## src/rtl/line_buffer_pkg.sv

```systemverilog
// Shared constants for the line buffer: default geometry and address-width helper.
package line_buffer_pkg;

  localparam int unsigned DefImageWidth = 640;
  localparam int unsigned DefPixelWidth = 1;
  localparam int unsigned DefNumLines   = 3;

  // Address bits needed to index one image line.
  function automatic int unsigned calcAddrWidth(input int unsigned depth);
    return $clog2(depth);
  endfunction

endpackage

```

## src/rtl/line_ram.sv

```systemverilog
// One line memory: Depth x Width storage, one read port with a registered,
// resettable read-data register and one write port. A read and a write to the
// same address in the same cycle returns the pre-write contents.
//
// Ports:
//   Clock      rising-edge clock
//   nReset     async active-low reset (clears ReadData only, never the array)
//   ReadEn     capture Storage[ReadAddr] into ReadData on the next edge
//   ReadAddr   read address
//   ReadData   registered read data
//   WriteEn    write WriteData to Storage[WriteAddr] on the next edge
//   WriteAddr  write address
//   WriteData  write data
module line_ram
  import line_buffer_pkg::*;
#(
  parameter  int unsigned Width     = DefPixelWidth,
  parameter  int unsigned Depth     = DefImageWidth,
  localparam int unsigned AddrWidth = calcAddrWidth(Depth)
) (
  input  logic                 Clock,
  input  logic                 nReset,
  input  logic                 ReadEn,
  input  logic [AddrWidth-1:0] ReadAddr,
  output logic [Width-1:0]     ReadData,
  input  logic                 WriteEn,
  input  logic [AddrWidth-1:0] WriteAddr,
  input  logic [Width-1:0]     WriteData
);

  logic [Width-1:0] storage [Depth];

  // Array write; contents are deliberately not reset.
  always_ff @(posedge Clock) begin
    if (WriteEn) begin
      storage[WriteAddr] <= WriteData;
    end
  end

  // Registered read; holds when not enabled.
  always_ff @(posedge Clock or negedge nReset) begin
    if (!nReset) begin
      ReadData <= '0;
    end else if (ReadEn) begin
      ReadData <= storage[ReadAddr];
    end
  end

endmodule

```

## src/rtl/line_buffer.sv

```systemverilog
// Vertical sliding-window line buffer. Accepts one raster-order pixel per
// cycle and presents, one cycle later, the column of NumLines pixels ending at
// that pixel (slot 0 = current line, slot k = k lines above).
//
// Optional feature: define LINE_BUFFER_BORDER_ZERO_EN to force slot k to zero
// while fewer than k lines of the current frame have been seen.
//
// Ports:
//   Clock       rising-edge clock
//   nReset      async active-low reset
//   FrameStart  restart column/row-fill tracking (pixel in same cycle is col 0)
//   ValidIn     DataIn qualifier
//   DataIn      input pixel
//   ValidOut    Window/Column/WindowFull valid
//   Window      NumLines*PixelWidth vertical pixel column
//   Column      column index of Window
//   WindowFull  all slots belong to the current frame
module line_buffer
  import line_buffer_pkg::*;
#(
  parameter  int unsigned ImageWidth = DefImageWidth,
  parameter  int unsigned PixelWidth = DefPixelWidth,
  parameter  int unsigned NumLines   = DefNumLines,
  localparam int unsigned AddrWidth  = calcAddrWidth(ImageWidth)
) (
  input  logic                           Clock,
  input  logic                           nReset,
  input  logic                           FrameStart,
  input  logic                           ValidIn,
  input  logic [PixelWidth-1:0]          DataIn,
  output logic                           ValidOut,
  output logic [NumLines*PixelWidth-1:0] Window,
  output logic [AddrWidth-1:0]           Column,
  output logic                           WindowFull
);

  localparam int unsigned NumMems  = NumLines - 1;
  localparam int unsigned RowWidth = $clog2(NumLines);
  localparam logic [AddrWidth-1:0] LastCol = AddrWidth'(ImageWidth - 1);
  localparam logic [RowWidth-1:0]  LastRow = RowWidth'(NumLines - 1);

  logic [AddrWidth-1:0]  colCnt, colNext, curCol;
  logic [RowWidth-1:0]   rowCnt, rowNext, curRow;
  logic                  wrEn;
  logic [AddrWidth-1:0]  wrAddr;
  logic [PixelWidth-1:0] wrPix;
  logic [PixelWidth-1:0] pixReg;
  logic [PixelWidth-1:0] readData [NumMems];

  // Position of the pixel being accepted; FrameStart makes it column 0, row 0.
  always_comb begin
    curCol = colCnt;
    curRow = rowCnt;
    if (FrameStart) begin
      curCol = '0;
      curRow = '0;
    end
  end

  // Column / row-fill advance: wrap column, saturate row-fill at NumLines-1.
  always_comb begin
    colNext = curCol;
    rowNext = curRow;
    if (!ValidIn) begin
      colNext = FrameStart ? '0 : colCnt;
      rowNext = FrameStart ? '0 : rowCnt;
    end else if (curCol == LastCol) begin
      colNext = '0;
      rowNext = (curRow == LastRow) ? curRow : curRow + RowWidth'(1);
    end else begin
      colNext = curCol + AddrWidth'(1);
    end
  end

  always_ff @(posedge Clock or negedge nReset) begin
    if (!nReset) begin
      colCnt <= '0;
      rowCnt <= '0;
    end else begin
      colCnt <= colNext;
      rowCnt <= rowNext;
    end
  end

  // Pending cascade write, issued the cycle after acceptance.
  always_ff @(posedge Clock or negedge nReset) begin
    if (!nReset) begin
      wrEn   <= 1'b0;
      wrAddr <= '0;
      wrPix  <= '0;
    end else begin
      wrEn <= ValidIn;
      if (ValidIn) begin
        wrAddr <= curCol;
        wrPix  <= DataIn;
      end
    end
  end

  // Output side-band registers; everything but ValidOut holds when idle.
  always_ff @(posedge Clock or negedge nReset) begin
    if (!nReset) begin
      ValidOut   <= 1'b0;
      pixReg     <= '0;
      Column     <= '0;
      WindowFull <= 1'b0;
    end else begin
      ValidOut <= ValidIn;
      if (ValidIn) begin
        pixReg     <= DataIn;
        Column     <= curCol;
        WindowFull <= (curRow == LastRow);
      end
    end
  end

  // Cascade: memory 0 takes the new pixel, memory k takes memory k-1's read.
  for (genvar k = 0; k < NumMems; k++) begin : gMem
    logic [PixelWidth-1:0] wrData;
    if (k == 0) begin : gHead
      assign wrData = wrPix;
    end else begin : gTail
      assign wrData = readData[k-1];
    end
    line_ram #(
      .Width (PixelWidth),
      .Depth (ImageWidth)
    ) uRam (
      .Clock     (Clock),
      .nReset    (nReset),
      .ReadEn    (ValidIn),
      .ReadAddr  (curCol),
      .ReadData  (readData[k]),
      .WriteEn   (wrEn),
      .WriteAddr (wrAddr),
      .WriteData (wrData)
    );
  end

  assign Window[PixelWidth-1:0] = pixReg;

`ifdef LINE_BUFFER_BORDER_ZERO_EN
  logic [NumLines-1:1] keepNext, keepReg;

  // Slot k is meaningful only once k lines of this frame precede the pixel.
  always_comb begin
    keepNext = '0;
    for (int k = 1; k < NumLines; k++) begin
      keepNext[k] = (int'(curRow) >= k);
    end
  end

  always_ff @(posedge Clock or negedge nReset) begin
    if (!nReset) begin
      keepReg <= '0;
    end else if (ValidIn) begin
      keepReg <= keepNext;
    end
  end

  for (genvar k = 1; k < NumLines; k++) begin : gSlot
    assign Window[k*PixelWidth +: PixelWidth] = keepReg[k] ? readData[k-1] : '0;
  end
`else
  for (genvar k = 1; k < NumLines; k++) begin : gSlot
    assign Window[k*PixelWidth +: PixelWidth] = readData[k-1];
  end
`endif

endmodule
```

## config.mk

```make
export PLATFORM = ihp-sg13g2
export DESIGN_NAME = line_buffer
export DESIGN_NICKNAME = d
export VERILOG_FILES = /design/src/rtl/line_buffer_pkg.sv /design/src/rtl/line_ram.sv /design/src/rtl/line_buffer.sv
export SDC_FILE = /design/constraint.sdc
export NUM_CORES = 2
export LEC_CHECK = 0
export BUFFER_PORTS_ARGS = -buffer_cell sg13g2_buf_2
export CAP_MARGIN = 20
export CORE_UTILIZATION = 40
export DETAILED_ROUTE_END_ITERATION = 12
export GPL_ROUTABILITY_DRIVEN = 0
export HOLD_SLACK_MARGIN = 0.06
export SYNTH_ARGS = -nofsm -noshare
export SYNTH_HDL_FRONTEND = slang
export SYNTH_HIERARCHICAL = 1
export SYNTH_SLANG_ARGS = --single-unit
```

## constraint.sdc

```tcl
create_clock -name Clock -period 1.8 [get_ports Clock]
set_input_delay 0.18 -clock Clock [delete_from_list [all_inputs] [get_ports Clock]]
set_output_delay 0.18 -clock Clock [all_outputs]
set_load 0.1 [all_outputs]
```

==> Flow_metrics.wiki <==
{| class="wikitable"
! Metric !! Value
|-
| Number of maximum-capacitance constraint violations || 0
|-
| Via count || 47400
|-
| Final setup slack of the worst path || -290 ps
|-
| Clock tree from TritonCTS || done
|-
| PnR Total Power || 70.9 mW
|-
| Peak Freq || 0.478 GHz
|-
| Clock Skew || 19.5 ps
|-
| Distinct cell type count of the synthesized netlist || 40
|-
| Ports placed on the boundary || 20
|-
| Type of the tightest min-delay check || input port to flip-flop
|-
| Slew Limit Headroom || 81.5%
|-
| Vias in the first global route || 49100
|-
| Clock Tree Buf Depth || 4
|-
| Fraction of synthesized cell area taken by the top area cell type || 52.1%
|-
| Wire length of the first global-routing pass || 416 mm
|-
| Violated checks || max-fanout violations, negative setup slack
|-
| Data arrival time of the critical path || 2400 ps
|-
| Proportion of synthesized chip area in sequential cells || 52.1%
|-
| Startpoint types || flip-flop
|-
| Hold slack final || 181 ps
|-
| Worst path most repeated cell || buf_8
|-
| Initial core utilization || 40.2%
|-
| Area growth from synthesis to final layout || 22.3%
|-
| Number of cells after detailed placement || 7437
|-
| Category of the most critical setup path || flip-flop to flip-flop
|-
| Number of failing hold endpoints at the final stage || 0
|-
| GRT Overall Usage || 10.6%
|-
| Post-Synthesis Cell Area || 0.123 mm^2
|-
| Cell count of the worst hold path || 4
|-
| Leakage Power || 10700 nW
|-
| Final-report setup violation count || 2
|-
| Crit path max-delay cell type || a221oi_1
|-
| Post-detailed-route via-to-cell ratio || 6.16
|-
| H-tree depth || 5
|-
| IO buf count || 19
|-
| Fraction of layout instances using a drive strength above 1 || 11.3%
|-
| CP endpoint kind || flip-flop
|-
| Mean cell area of the mapped netlist || 22.1 um^2
|-
| Setup repair after global routing missed its margin || true
|-
| Area of the core || 0.306 mm^2
|-
| Number of iterations in the first detailed-routing pass || 5
|-
| Area of the die || 0.348 mm^2
|-
| Post-route setup TNS || -520 ps
|-
| Final HPWL from detailed placement || 219 mm
|-
| Root buf cell || buf_16
|-
| Pin count of the biggest net entering global routing || 17
|-
| Synth Warn # || 5
|-
| PD cells || 471 mW/mm^2
|-
| Synth top area cells || dfrbpq_1 52%, mux2_1 20%, mux4_1 9.9%
|-
| Cell count after synthesis || 5576
|-
| Width of the die || 590 um
|-
| Clk slew on worst S/H paths || 20 ps
|-
| VDD IR-drop max || 0.00974 V
|-
| Filler instances || 16600
|-
| Depth of the worst register-to-register path || 15
|-
| Antenna violations before repair || 0
|-
| Gr ovfl total || 0
|-
| DIE HEIGHT || 590 um
|-
| Cell accounting for the most synthesized area || dfrbpq_1
|-
| Slew @ Worst Pin || 464 ps
|-
| Residual antenna-violating net count after detailed routing || 0
|-
| Primary flip-flop cell chosen by synthesis mapping || dfrbpq_1
|-
| Standard-cell rows || 146
|-
| First DRT Iteration DRCs || 2799
|-
| Skew-Pair Late Insertion Delay || 440 ps
|-
| Number of buffers created by CTS || 213
|-
| Finished Layout Cells || 7692
|-
| Antenna diode count || 0
|-
| Max Fanout on Critical Path || 7
|-
| Cells traversed along the worst timing path || nand2b_1 -> buf_2 -> inv_4 -> buf_8 -> buf_8 -> buf_8 -> buf_8 -> mux2_1 -> mux4_1 -> mux2_1 -> nand2_1 -> nand4_1 -> a221oi_1 -> a21oi_1 -> a21o_1
|-
| DRC || 0
|-
| Outcome || finished, violations left
|-
| Total of flip-flops plus latches after synthesis || 1307
|-
| Routed length per placed instance || 37.9 um
|-
| Pins over their fanout limit || 1
|-
| Number of max-slew violations in the final report || 0
|-
| Nets@finish || 7693
|-
| Maximum single-stage delay on the critical path || 240 ps
|-
| Routed wire length || 291 mm
|-
| Final critical-path required period || 2090 ps
|-
| Clock Sink Count || 1307
|-
| Tap cells || 0
|-
| Critical Path RT || 2110 ps
|-
| Final period utilization || 116%
|}
-- Yosys cell counts, types with 36 or more instances --
| cell | n |
|---|---|
| dfrbpq_1 | 1307 |
| nand3_1 | 40 |
| buf_2 | 250 |
| nand2b_1 | 79 |
| buf_1 | 254 |
| o21ai_1 | 36 |
| nor2b_1 | 43 |
| mux2_1 | 1380 |
| buf_4 | 52 |
| nor3_1 | 41 |
| nor2_1 | 678 |
| nand2_1 | 785 |
| buf_8 | 52 |
| mux4_1 | 320 |
-- sequential cells by signal, summed over array words and instances (netlist names) --
signal              count
gMem.uRam/storage    1280
gMem.uRam/ReadData      2
ValidOut                1
rowCnt                  2
wrAddr                 10
colCnt                 10
WindowFull              1
gMem.wrData             1
-- timing repair --
action / CTS / global route
endpoints found under the setup margin: 2 / 82
hold buffers: 4 / 0
setup buffers: 28 / 14
hold endpoints to repair: 9 / 0
resized for setup: 35 / 22
pin swaps: 21 / 21
-- area by class of cell --
| type | instances | area [um^2] | share of cell area (%) |
|---|---|---|---|
| flip-flops and latches | 1307 | 64000 | 42.6 |
| clock inverters | 1 | 7.26 | 0.00482 |
| inverters | 27 | 174 | 0.116 |
| tie cells | 1280 | 9290 | 6.17 |
| repair buffers | 1229 | 14400 | 9.58 |
| clock buffers | 218 | 9870 | 6.56 |
| multi-input cells | 3630 | 52700 | 35.0 |
-- stage by stage --
step | instance area, um^2 | setup WS, ps | util [%]
4_1_cts | 150000 | -192 | 49.2
6_report | 150000 | -290 | 49.2
5_1_grt | 150000 | -328 | 49.2
3_5_place_dp | 140000 | -872 | 45.7
3_3_place_gp | 140000 | -710 | 45.7
2_1_floorplan | 132000 | 1.60 | -
-- logic make-up (layout without fill, tap and decap cells) --
group	Yosys count	count (layout)	synth area share, %
other cells	2	1280	0.0118
flops	1307	1307	52.1
xor+xnor	8	8	0.0944
buf+inv	637	1475	5.16
compound gates	127	127	1.13
simple gates	1795	1795	11.3
mux	1700	1700	30.3
-- critical path, delay by kind of cell, from the launching register on --
kind | cells | cell delay (ps)
compound gates | 3 | 490
flops | 1 | 190
mux | 3 | 470
simple gates | 3 | 310
buf+inv | 6 | 520
-- path summary, 6_finish.rpt --
| check | startpoint | end | slack [ps] |
|---|---|---|---|
| min reg2reg | gMem[1].uRam/storage[277] | gMem[1].uRam/storage[277] | 310 |
| max | colCnt[2] | gMem[0].uRam/ReadData | -290 |
| min | FrameStart | colCnt[4] | 180 |
| min in group asynchronous | nReset | gMem[1].uRam/ReadData | 450 |
| max reg2reg | colCnt[2] | gMem[0].uRam/ReadData | -290 |
| max in group asynchronous | nReset | gMem[0].wrData | 960 |
-- power by group --
part	total (mW)	internal (mW)	switching (mW)
clock network	26.7	17.6	9.15
logic	4.52	1.90	2.61
registers	39.6	39.6	0.0813
-- layout by cell type (no fill, tap or decap), types with 123 or more instances in the layout --
cell type	synthesis	layout
mux4_1	320	320
nand2_1	785	782
buf_8	52	180
buf_2	250	273
buf_4	52	123
buf_16	2	247
dfrbpq_1	1307	1306
nor2_1	678	675
tiehi	2	1280
buf_1	254	620
mux2_1	1380	1380
-- routing by layer --
metal / wire length, um / share of wire, % / GRT usage [%] / vias up
Metal5: 250 / 0.086 / 0.0175 / -
Metal1: - / - / - / 23700
Metal3: 133000 / 46 / 17.6 / 1105
Metal2: 148000 / 51 / 24.9 / 22500
Metal4: 9440 / 3.2 / 0.374 / 15
(Power assumes the default switching activity.)
